<file path="src/rtl/ir_queue_if.sv">
// rtl/ir_queue_if.sv - fetch/consume signal bundle for the instruction-register queue.
// The master side fetches and pops; the slave side is the queue itself.
interface ir_queue_if #(
  parameter int WIDTH = 12,
  parameter int DEPTH = 4
);
  localparam int CW = $clog2(DEPTH + 1);

  logic             ckFetch;
  logic             irqOverride;
  logic [WIDTH-1:0] busData;
  logic             irTake;
  logic             flush;
  logic [WIDTH-1:0] busIR;
  logic             irValid;
  logic             full;
  logic [CW-1:0]    count;
  logic             overflow;
  logic             irqTaken;

  modport master (
    output ckFetch, irqOverride, busData, irTake, flush,
    input  busIR, irValid, full, count, overflow, irqTaken
  );

  modport slave (
    input  ckFetch, irqOverride, busData, irTake, flush,
    output busIR, irValid, full, count, overflow, irqTaken
  );
endinterface

</file>
<file path="src/rtl/ir_queue.sv">
// rtl/ir_queue.sv - instruction-register FIFO fed on ckFetch rising edges.
// Pushes while full are dropped (sticky overflow) unless a pop frees the slot that cycle.
module ir_queue #(
  parameter int               WIDTH         = 12,
  parameter int               DEPTH         = 4,
  parameter logic [WIDTH-1:0] OVERRIDE_WORD = WIDTH'(12'o4000)
) (
  input logic         CLK,
  input logic         RESET,
  ir_queue_if.slave   bus
);
  localparam int PW = $clog2(DEPTH);
  localparam int CW = $clog2(DEPTH + 1);

  logic [WIDTH-1:0] mem_q [DEPTH];
  logic [PW-1:0]    wr_ptr_q, wr_ptr_d;
  logic [PW-1:0]    rd_ptr_q, rd_ptr_d;
  logic [CW-1:0]    count_q, count_d;
  logic             last_ck_q;
  logic             overflow_q, overflow_d;
  logic             irq_taken_q, irq_taken_d;

  logic             push, pop, is_full, is_valid, accept;
  logic [WIDTH-1:0] push_word;

  assign is_valid  = (count_q != '0);
  assign is_full   = (count_q == CW'(DEPTH));
  assign push      = bus.ckFetch & ~last_ck_q;
  assign pop       = bus.irTake & is_valid;
  // A pop in the same cycle frees the head slot, so a full queue can still accept.
  assign accept    = push & (~is_full | pop) & ~bus.flush;
  assign push_word = bus.irqOverride ? OVERRIDE_WORD : bus.busData;

  always_comb begin
    wr_ptr_d    = wr_ptr_q;
    rd_ptr_d    = rd_ptr_q;
    count_d     = count_q;
    overflow_d  = overflow_q;
    irq_taken_d = 1'b0;
    if (bus.flush) begin
      wr_ptr_d   = '0;
      rd_ptr_d   = '0;
      count_d    = '0;
      overflow_d = 1'b0;
    end else begin
      if (accept) begin
        wr_ptr_d    = wr_ptr_q + PW'(1);
        irq_taken_d = bus.irqOverride;
      end
      if (pop) begin
        rd_ptr_d = rd_ptr_q + PW'(1);
      end
      if (accept && !pop) begin
        count_d = count_q + CW'(1);
      end else if (pop && !accept) begin
        count_d = count_q - CW'(1);
      end
      if (push && !accept) begin
        overflow_d = 1'b1;
      end
    end
  end

  always_ff @(posedge CLK or negedge RESET) begin
    if (!RESET) begin
      wr_ptr_q    <= '0;
      rd_ptr_q    <= '0;
      count_q     <= '0;
      last_ck_q   <= 1'b0;
      overflow_q  <= 1'b0;
      irq_taken_q <= 1'b0;
    end else begin
      wr_ptr_q    <= wr_ptr_d;
      rd_ptr_q    <= rd_ptr_d;
      count_q     <= count_d;
      last_ck_q   <= bus.ckFetch;
      overflow_q  <= overflow_d;
      irq_taken_q <= irq_taken_d;
    end
  end

  always_ff @(posedge CLK) begin
    if (accept) begin
      mem_q[wr_ptr_q] <= push_word;
    end
  end

  assign bus.busIR    = is_valid ? mem_q[rd_ptr_q] : '0;
  assign bus.irValid  = is_valid;
  assign bus.full     = is_full;
  assign bus.count    = count_q;
  assign bus.overflow = overflow_q;
  assign bus.irqTaken = irq_taken_q;
endmodule

</file>
<file path="src/flat_wrapper.sv">
// flat-port wrapper written by rule: the top's interface ports become plain ports
module ir_queue_flat 
#(
  parameter int               WIDTH         = 12,
  parameter int               DEPTH         = 4,
  parameter logic [WIDTH-1:0] OVERRIDE_WORD = WIDTH'(12'o4000)
)
  (CLK, RESET, bus_ckFetch, bus_irqOverride, bus_busData, bus_irTake, bus_flush, bus_busIR, bus_irValid, bus_full, bus_count, bus_overflow, bus_irqTaken);
  ir_queue_if #(.WIDTH(WIDTH), .DEPTH(DEPTH)) bus_i ();
  input logic CLK;
  input logic RESET;
  input wire logic [$bits(bus_i.ckFetch)-1:0] bus_ckFetch;
  input wire logic [$bits(bus_i.irqOverride)-1:0] bus_irqOverride;
  input wire logic [$bits(bus_i.busData)-1:0] bus_busData;
  input wire logic [$bits(bus_i.irTake)-1:0] bus_irTake;
  input wire logic [$bits(bus_i.flush)-1:0] bus_flush;
  output wire logic [$bits(bus_i.busIR)-1:0] bus_busIR;
  output wire logic [$bits(bus_i.irValid)-1:0] bus_irValid;
  output wire logic [$bits(bus_i.full)-1:0] bus_full;
  output wire logic [$bits(bus_i.count)-1:0] bus_count;
  output wire logic [$bits(bus_i.overflow)-1:0] bus_overflow;
  output wire logic [$bits(bus_i.irqTaken)-1:0] bus_irqTaken;
  assign bus_i.ckFetch = bus_ckFetch;
  assign bus_i.irqOverride = bus_irqOverride;
  assign bus_i.busData = bus_busData;
  assign bus_i.irTake = bus_irTake;
  assign bus_i.flush = bus_flush;
  assign bus_busIR = bus_i.busIR;
  assign bus_irValid = bus_i.irValid;
  assign bus_full = bus_i.full;
  assign bus_count = bus_i.count;
  assign bus_overflow = bus_i.overflow;
  assign bus_irqTaken = bus_i.irqTaken;
  ir_queue #(.WIDTH(WIDTH), .DEPTH(DEPTH), .OVERRIDE_WORD(OVERRIDE_WORD)) u_core (.CLK(CLK), .RESET(RESET), .bus(bus_i));
endmodule
</file>
<file path="config.mk">
export PLATFORM = asap7
export DESIGN_NAME = ir_queue_flat
export DESIGN_NICKNAME = d
export VERILOG_FILES = /design/src/rtl/ir_queue_if.sv /design/src/rtl/ir_queue.sv /design/src/flat_wrapper.sv
export SDC_FILE = /design/constraint.sdc
export NUM_CORES = 1
export LEC_CHECK = 0
export BUFFER_PORTS_ARGS = -buffer_cell BUFx2_ASAP7_75t_R
export CAP_MARGIN = 15
export CORE_UTILIZATION = 48
export CORNER = WC
export DETAILED_ROUTE_END_ITERATION = 8
export GPL_TIMING_DRIVEN = 0
export PLACE_DENSITY = 0.69
export REMOVE_ABC_BUFFERS = 1
export SETUP_SLACK_MARGIN = 30.0
export SKIP_LAST_GASP = 1
export SYNTH_ARGS = -nofsm -noshare
export SYNTH_HDL_FRONTEND = slang
export SYNTH_SLANG_ARGS = --single-unit
</file>
<file path="constraint.sdc">
# times in ps, capacitances in fF
create_clock -name CLK -period 790 [get_ports CLK]
set_input_delay 158 -clock CLK [delete_from_list [all_inputs] [get_ports CLK]]
set_output_delay 158 -clock CLK [all_outputs]
set_load 0.5 [all_outputs]
</file>
==> results of run 1 <==
## worst paths after layout
path,start,end,slack [ps],depth (start not counted)
max,u_core.rd_ptr_q[1]$_DFFE_PN0P_,bus_busIR[9],114,4
min,RESET,u_core.bus.count[0]$_DFFE_PN0P_,58,1
max reg2reg,u_core.bus.count[0]$_DFFE_PN0P_,u_core.bus.count[2]$_DFFE_PN0P_,202,8
min reg2reg,u_core.mem_q[1][11]$_DFFE_PP_,u_core.mem_q[1][11]$_DFFE_PP_,77,1
max in group asynchronous,RESET,u_core.rd_ptr_q[1]$_DFFE_PN0P_,701,1
min in group CLK,bus_ckFetch,u_core.last_ck_q$_DFF_PN0_,67,1
## power breakdown
part | switching, mW | total, mW | internal (mW)
registers | 0.0142 | 0.107 | 0.0924
clock network | 0.0243 | 0.0404 | 0.0161
logic | 0.0492 | 0.115 | 0.0655
## state kept, by name (all words and copies together), names as in the netlist
name,flops
u_core.bus.count,3
u_core.bus.irqTaken,1
u_core.bus.overflow,1
u_core.last_ck_q,1
u_core.mem_q,48
u_core.rd_ptr_q,2
u_core.wr_ptr_q,2
## cells by family after synthesis
logic type | after synthesis | share of synthesized area
other cells | 1 | 0.000969
xor+xnor | 2 | 0.00711
buf+inv | 63 | 0.106
simple gates | 117 | 0.243
compound gates | 98 | 0.244
fa+ha+maj | 1 | 0.00452
flops | 58 | 0.394
## layout by cell type (no fill, tap or decap), types with 11 or more instances in the layout
cell type	n
AOI21x1	28
AO21x2	22
AND2x2	11
NAND2x1	39
BUFx2	46
INVx1	36
OA211x2	25
AND4x1	25
OA21x2	16
AND3x1	29
DFFHQNx1	48
## layout make-up
cell class	count	area [sq um]
sequential	58	17.8
multi-input combinational	218	22.5
timing repair buffer	44	4.08
fill	525	41.6
clock buffer	13	1.08
clock inverter	2	0.146
tie	10	0.437
inverter	37	1.63
tap	70	2.04
## through the flow
step           area (sq um)   util  std cells
6_report               49.7  0.544        452
3_3_place_gp           47.0  0.515        429
5_1_grt                49.7  0.544        452
3_5_place_dp           48.5  0.531        437
4_1_cts                49.7  0.544        452
2_1_floorplan          42.4      -        323
## critical path, cell delays in order, from the launching register on
cell and delay [ps]:
DFFASRHQNx1 157, INVx1 104, OA211x2 95, OA21x2 39, BUFx2 30
## metal layers
| layer | wire length (um) | global-route usage | up-vias | share of wire |
|---|---|---|---|---|
| M6 | 0 | 0 | 0 | 0 |
| M5 | 24 | 0.0213 | 0 | 0.029 |
| M3 | 398 | 0.153 | 171 | 0.47 |
| M4 | 73 | 0.0223 | 39 | 0.087 |
| M1 | - | - | 1235 | - |
| M7 | 0 | 0 | - | 0 |
| M2 | 346 | 0.190 | 1653 | 0.41 |
==> impl_results.md, run 1 <==
* WP data required at 632 ps
* Top cell type's share of synthesized area at 0.310
* Synth cell count leaders: DFFHQNx1, NAND2x1, INVx1, AND3x1, AOI21x1
* Mapped Area at 45.1 sq um
* CP endpoint kind: output pin
* ANT nets after route at 0
* Largest fanout on the critical path at 14
* Die Y at 11.7 um
* DRC Markers at 0
* PwrDens at 5270 mW/mm^2
* Setup ws final at 114 ps
* Fraction of layout cells with a size suffix above 1 at 0.377
* Setup TNS at 0 ps
* Number of CTS-inserted buffers at 9
* Ports at 37
* Starting Density at 0.494
* DRT Pass-1 Iters at 2
* Overall Power at 0.262 mW
* Tcrit/Tclk final at 0.856
* Htree depth at 3
* F_max at 1480 MHz
* Die W at 11.7 um
* Crit path launch type: flop
* Clk sinks at 58
* Yosys top cell by area: DFFHQNx1
* Worst-path clk slew at 46 ps
* Vias in the first global route at 2916
* Area delta synth->final at 10.2%
* CTS tree: built
* Synth cell types at 26
* Synth Register Bits at 58
* RSZ-0062 raised after global routing: false
* Port Buf Inserts at 36
* Hpwl dp at 568 um
* Pre-CTS WS at 186 ps
* Max-slew violation count at 0
* Longest Clk Path Bufs at 2
* Leak pwr at 586 nW
* Setup Skew at 8.05 ps
* # diodes at 0
* Routed wire per std cell at 1.86 um
* CP Class: flop to output pin
* Post-synthesis cell count at 340
* PostCTS Resize Cnt at 0
* WHS at 58.0 ps
* Max_cap viols at 0
* Layout Nets at 397
* Crit path time final at 676 ps
* Hold Crit Class: input port to async pin
* Avg Inst Size Synth at 0.133 sq um
* Post-CTS Hold Fix Bufs at 0
* Final Setup Violations at 0
* Largest net degree at the start of global routing at 24
* Ys flop type: DFFHQNx1
* First-pass GRT wire length at 1.38 mm
* Vias/cell at 6.85
* Ranking of synthesized cells by area: DFFHQNx1, DFFASRHQNx1, NAND2x1
* Gr usage total at 0.0791
* Status: finished, final reports clean
* Std-Cell Rows at 35
* Vias at 3098
* Hold Vio Cnt, Final at 0
* GPL Wtd Cong at 0.529
* Initial DRC count at 92
* Post-Route WL at 842 um
* Top-count cell post-synth: DFFHQNx1
* Synth Warn # at 1
* Worst-Margin Slew at 255 ps
* Clk Latency, worst-skew pair at 91 ps
* Slew headroom at 0.202
* Root Buffer: BUFx2
* Sequential share of the synthesized area at 0.394
* Post-CTS Setup Repair Bufs at 0
* Die area at 137 sq um
* Async SR Flop Fraction at 0.172
* Core ar. at 91.3 sq um
* Max VDD drop at 1300 uV
* Crit path arrival time at 518 ps
* Grt ovf at 0
Note: power is estimated with default switching activity, not from simulation.
==> run 2: changes to the inputs <==
ABC_AREA = 1   (was default)
PLACE_DENSITY = 0.71   (was 0.69)
clock period = 610 ps   (was 790 ps; I/O delays follow)
==> impl_results.md, run 2 <==
* Async SR Flop Fraction at 0.172 (unchanged)
* Routed wire per std cell at 1.84 um (-1.5%)
* Clk sinks at 58 (unchanged)
* Sequential share of the synthesized area at 0.387 (-0.00676)
* Max_cap viols at 0 (unchanged)
* Worst-path clk slew at 50 ps (+4 ps)
* Post-Route WL at 905 um (+7.5%)
* Port Buf Inserts at 36 (unchanged)
* Die Y at 11.8 um (+0.72%)
* Pre-CTS WS at -8.17 ps (-194 ps)
* CP endpoint kind: output pin
* # diodes at 0 (unchanged)
* Status: finished, final reports clean
* Most frequent cells in the layout: OAI21x1, AO21x1, BUFx2, INVx1, DFFHQNx1
* Final Setup Violations at 0 (unchanged)
* Family with the most delay on the worst path: buffers and inverters
* RSZ-0062 raised after global routing: false
* First-pass GRT wire length at 1.46 mm (+5.7%)
* CP peak stage delay at 111 ps (-46 ps)
* DP Area at 50.0 sq um (+3.0%)
* Placed Cells at 467 (+6.9%)
* Setup Skew at 7.47 ps (-0.582 ps)
* CP Class: flop to output pin
* Worst-Margin Slew at 269 ps (+13.9 ps)
* Vias at 3258 (+5.2%)
* F_max at 1790 MHz
* Synth Warn # at 1 (unchanged)
* Mapped Area at 45.9 sq um (+1.7%)
* ANT nets after route at 0 (unchanged)
* Slew headroom at 0.158 (-0.0433)
* Crit path time final at 559 ps
* Overall Power at 0.338 mW (+29%)
* Vias/cell at 6.61 (-3.6%)
* Gr usage total at 0.0846 (+0.00548)
* Hpwl dp at 596 um (+4.9%)
* Largest net degree at the start of global routing at 19 (-21%)
* Root Buffer: BUFx2
* Setup ws final at 50.9 ps (-62.9 ps)
* Ranking of synthesized cells by area: DFFHQNx1, OAI21x1, AO21x1
* Crit path launch type: flop
* Vias in the first global route at 3109 (+6.6%)
* WP data required at 488 ps (-144 ps)
* Most common cell after layout, fill and taps aside: OAI21x1
* Leak pwr at 617 nW (+5.2%)
* Final instance area at 53.2 sq um (+7.0%)
* Std-Cell Rows at 35 (unchanged)
* Post-synthesis cell count at 368 (+8.2%)
* DRC Markers at 0 (unchanged)
* Largest fanout on the critical path at 10 (-4)
* Area delta synth->final at 15.9%
* Number of CTS-inserted buffers at 9 (unchanged)
* Max VDD drop at 2420 uV (+86%)
* Fraction of layout cells with a size suffix above 1 at 0.191 (-0.185)
* Most flop-heavy register: u_core.mem_q
* CTS tree: built
* Synth cell types at 23 (-12%)
* Non-Filler Instances at 493 (+9.1%)
* Synth Register Bits at 58 (unchanged)
* Clk Latency, worst-skew pair at 95 ps (+4 ps)
* Crit path arrival time at 437 ps (-81 ps)
* Initial DRC count at 47 (-49%)
* Slowest stage cell, crit path: DFFASRHQNx1
* PwrDens at 6350 mW/mm^2 (+20%)
* Hold Crit Class: input port to async pin
* Yosys top cell by area: DFFHQNx1
* Max reg flops at 48 (unchanged)
* Synth cell count leaders: OAI21x1, AO21x1, INVx1, DFFHQNx1, NAND2x1
* Grt ovf at 0 (unchanged)
* Ys flop type: DFFHQNx1
* Final core occ at 0.579 (+0.0349)
* Buf+Inv Stages, Crit Path at 3 (+1)
* Hold Vio Cnt, Final at 0 (unchanged)
* Ports at 37 (unchanged)
* Starting Density at 0.500 (+0.00582)
* Longest Clk Path Bufs at 2 (unchanged)
* Tcrit/Tclk final at 0.916
* Layout Nets at 437 (+10%)
* Die W at 11.8 um (+0.72%)
* Cells along the critical path: BUFx2 > BUFx6f > AO21x1 > AO21x1 > AOI21x1 > BUFx2
* Top cell type's share of synthesized area at 0.305 (-0.00532)
* Core ar. at 91.9 sq um (+0.56%)
* Max-slew violation count at 0 (unchanged)
* GPL Wtd Cong at 0.529 (about the same)
* DRT Pass-1 Iters at 4 (+2)
* Die area at 139 sq um (+1.4%)
* Htree depth at 3 (unchanged)
* Post-CTS Hold Fix Bufs at 0 (unchanged)
* Avg Inst Size Synth at 0.125 sq um (-6.0%)
* Top-count cell post-synth: OAI21x1
## run 2: cells by family after synthesis
group	after synthesis	synth area share
AO/OA/AOI/OAI	160	0.367
XOR/XNOR	1	0.00349
adder cells (fa/ha/maj)	1	0.00444
buffers and inverters	80	0.102
flip-flops	58	0.387
other	1	0.000952
AND/OR/NAND/NOR	67	0.135
## run 2: routing by layer
layer	GRT usage	share of wire	wire length, um	vias up
M5	0.0339	0.032	29	0
M6	0	0	0	0
M2	0.182	0.36	330	1759
M4	0.0202	0.083	75	33
M3	0.176	0.52	468	171
M7	0	0	0	-
M1	-	-	-	1295
## run 2: path summary, 6_finish.rpt
check                                                start                         endpoint  slack [ps]  cells past startpoint
setup / recovery            u_core.rd_ptr_q[0]$_DFFE_PN0P_                     bus_busIR[3]          51                      6
hold / removal                                       RESET       u_core.last_ck_q$_DFF_PN0_          19                      1
setup reg to reg           u_core.bus.count[2]$_DFFE_PN0P_  u_core.bus.count[2]$_DFFE_PN0P_          71                     10
hold reg to reg               u_core.mem_q[3][9]$_DFFE_PP_     u_core.mem_q[3][9]$_DFFE_PP_          91                      3
max in group asynchronous                            RESET   u_core.rd_ptr_q[0]$_DFFE_PN0P_         561                      1
min in group CLK                               bus_ckFetch       u_core.last_ck_q$_DFF_PN0_          20                      1
## run 2: metrics by stage
stage / TNS, ps / hold slack, ps
floorplan: -451 / 89.3
global placement: -5608 / 90.9
detailed placement: -8.17 / 91.8
CTS: 0 / 17.1
global route: 0 / 11.7
finish: 0 / 18.6
## run 2: cell type report
class                           count  area [sq um]
Clock buffer                       14          2.29
Clock inverter                      2         0.175
Fill cell                         517          38.6
Inverter                           56          2.49
Multi-Input combinational cell    229          23.5
Sequential cell                    58          17.8
Tap cell                           70          2.04
Tie cell                           10         0.437
Timing Repair Buffer               54          4.52
## run 2: what timing repair did
item,CTS,global route
pin swaps,1,1
endpoints found under the setup margin,15,32
setup buffers,3,7
hold endpoints to repair,0,0
gates resized for setup,1,0
## run 2: where the power goes
| part | total (mW) | internal, mW | switching [mW] |
|---|---|---|---|
| Clock | 0.0953 | 0.0591 | 0.0361 |
| Combinational | 0.126 | 0.0572 | 0.0680 |
| Sequential | 0.117 | 0.107 | 0.00959 |
| Total | 0.338 | 0.224 | 0.114 |
==> run 3: changes to the inputs <==
clock period = 470 ps   (was 610 ps; I/O delays follow)
==> impl_results.md, run 3 (same netlist as run 2, synthesis figures left out) <==
* Port Buf Inserts at 36 (unchanged)
* Die Y at 11.8 um (unchanged)
* Routed wire per std cell at 1.85 um (+0.56%)
* CP endpoint kind: output pin
* Max_cap viols at 0 (unchanged)
* Most frequent cells in the layout: OAI21x1, AO21x1, INVx1, DFFHQNx1, BUFx2
* Gr usage total at 0.0884 (+0.00385)
* Comb pwr share at 0.420 (+0.048)
* PwrDens at 8370 mW/mm^2 (+32%)
* Status: finished with violations
* Crit path launch type: flop
* Core ar. at 91.9 sq um (unchanged)
* # diodes at 0 (unchanged)
* Tcrit/Tclk final at 1.05
* Setup Skew at 8.62 ps (+1.15 ps)
* Most flop-heavy register: u_core.mem_q
* Internal power at 0.315 mW (+41%)
* Setup ws final at -22.6 ps (-73.5 ps)
* Die W at 11.8 um (unchanged)
* Max reg flops at 48 (unchanged)
* Hpwl dp at 596 um (unchanged)
* Violated checks: setup timing
* Cells along the critical path: BUFx3 > INVx3 > BUFx12f > AO21x1 > AO21x1 > AOI21x1 > BUFx3
* CTS tree: built
* First-pass GRT wire length at 1.53 mm (+5.0%)
* Hold Vio Cnt, Final at 0 (unchanged)
* Setup crit end: bus_busIR[5]
* Layout Nets at 457 (+4.6%)
* Largest net degree at the start of global routing at 17 (-2)
* Std-Cell Rows at 35 (unchanged)
* Clk Latency, worst-skew pair at 95 ps (about the same)
* RR Endpoint: u_core.bus.count[2]$_DFFE_PN0P_
* Clk sinks at 58 (unchanged)
* Number of CTS-inserted buffers at 9 (unchanged)
* ANT nets after route at 0 (unchanged)
* Buf+Inv Stages, Crit Path at 4 (+1)
* Max-slew violation count at 0 (unchanged)
* Grt ovf at 0 (unchanged)
* Post-Route WL at 947 um (+4.6%)
* Die area at 139 sq um (unchanged)
* FILL cells at 488 (-5.6%)
* Most common cell after layout, fill and taps aside: OAI21x1
* Largest fanout on the critical path at 16 (+6)
* DRC Markers at 0 (unchanged)
* Pre-CTS WS at -148 ps (-140 ps)
* Root Buffer: BUFx2
* FF-to-FF setup slack at 19 ps (-51 ps)
* Family with the most delay on the worst path: buffers and inverters
* Max VDD drop at 3150 uV (+30%)
* Fraction of layout cells with a size suffix above 1 at 0.257 (+0.0658)
* Htree depth at 3 (unchanged)
* Sequential power share at 0.319 (-0.028)
* Overall Power at 0.471 mW (+39%)
* Vias/cell at 6.69 (+1.2%)
* Switching share of power at 0.330 (-0.00656)
* Worst-path clk slew at 51 ps (+2 ps)
* Area delta synth->final at 22.6%
* P_sw at 0.155 mW (+37%)
* Hold Crit Class: input port to async pin
* CP Class: flop to output pin
* CP Depth at 7 (+1)
* Slowest stage cell, crit path: DFFASRHQNx1
* Crit path arrival time at 399 ps (-38 ps)
* Longest Clk Path Bufs at 2 (unchanged)
* Vias in the first global route at 3263 (+5.0%)
* Leak pwr at 693 nW (+12%)
* RSZ-0062 raised after global routing: true
* Ports at 37 (unchanged)
* Crit path time final at 493 ps
* Initial DRC count at 42 (-11%)
* Reg2reg path depth at 11 (+1)
* Worst-Margin Slew at 234 ps (-35.2 ps)
* Worst Setup SP: u_core.rd_ptr_q[0]$_DFFE_PN0P_
* Starting Density at 0.500 (unchanged)
* R2r startpoint: u_core.bus.count[1]$_DFFE_PN0P_
* Clock power share at 0.261 (-0.021)
* Final Setup Violations at 12 (+12)
* WP data required at 376 ps (-112 ps)
* CP peak stage delay at 103 ps (-8 ps)
* Slew headroom at 0.268 (+0.110)
* GPL Wtd Cong at 0.529 (unchanged)
* Vias at 3431 (+5.3%)
* F_max at 2030 MHz
* DRT Pass-1 Iters at 4 (unchanged)
[run 3: cell types whose count changed in the layout (fill, tap and decap cells not counted), moves of 2 or more]
cell,before,now
BUFx3,0,23
INVx3,1,3
NAND2x2,1,5
BUFx6f,8,17
BUFx2,55,41
NAND2x1,33,29
INVx2,3,6
OR3x2,0,4
INVx1,53,48
OR3x1,15,12
[run 3: worst register-to-register path, stage delays in order, from the launching register on]
cell         delay [ps]
DFFASRHQNx1         118
NAND2x2              40
BUFx6f               34
OAI21x1              22
NAND2x2              27
NOR2x2               26
FAx1                 37
XOR2x2               50
INVx2                14
AOI21x1              20
NOR2x1               20
OAI21x1              20
[run 3: cell type report]
type	count	area, sq um	area share
Clock inverter	2	0.175	0.00311
Sequential cell	58	17.8	0.316
Inverter	56	2.60	0.0461
Clock buffer	14	2.29	0.0406
Tie cell	10	0.437	0.00777
Multi-Input combinational cell	230	23.9	0.425
Timing Repair Buffer	73	7.09	0.126
Tap cell	70	2.04	0.0362
[run 3: power by group through the flow]
stage / sequential, mW / combinational (mW) / clock, mW
floorplan: 0.161 / 0.113 / 0
global placement: 0.164 / 0.146 / 0
detailed placement: 0.161 / 0.156 / 0
CTS: 0.150 / 0.196 / 0.124
global route: 0.152 / 0.208 / 0.127
finish: 0.150 / 0.198 / 0.123
[run 3: per-stage QoR]
step                      area, sq um  cells   util  hold slack, ps  setup TNS, ps
after floorplan                  44.1    353      -            65.8          -6562
after global placement           48.8    459  0.531            90.9         -13177
after detailed placement         50.0    467  0.544            91.8          -4078
after CTS                        55.8    511  0.608            11.3           -225
after global routing             56.3    513  0.613            6.28           -442
final                            56.3    513  0.613            11.7           -219
[run 3: repair_timing]
action | 4_1_cts | 5_1_grt
setup endpoints to repair | 56 | 61
endpoints found under the hold margin | 11 | 0
pin swaps | 10 | 7
gates cloned | 0 | 1
setup buffers | 26 | 1
resized for setup | 33 | 15
hold buffers | 2 | 0
[run 3: how the worst min path moves through the flow]
stage,from,to,slack [ps],depth (start not counted)
after floorplan,RESET,u_core.bus.count[0]$_DFFE_PN0P_,66,0
after global placement,u_core.mem_q[3][6]$_DFFE_PP_,u_core.mem_q[3][6]$_DFFE_PP_,91,3
after detailed placement,u_core.mem_q[3][8]$_DFFE_PP_,u_core.mem_q[3][8]$_DFFE_PP_,92,3
after CTS,RESET,u_core.wr_ptr_q[0]$_DFFE_PN0P_,11,2
after global routing,RESET,u_core.wr_ptr_q[0]$_DFFE_PN0P_,6,2
final,RESET,u_core.wr_ptr_q[0]$_DFFE_PN0P_,12,2
[run 3: routing by layer]
metal	vias up	global-route usage	routed length [um]	part of all wire
M1	1337	-	-	-
M2	1883	0.194	353	0.37
M3	177	0.183	489	0.52
M4	34	0.0196	74	0.078
M5	0	0.0339	30	0.032
M6	0	0	0	0
M7	-	0	0	0
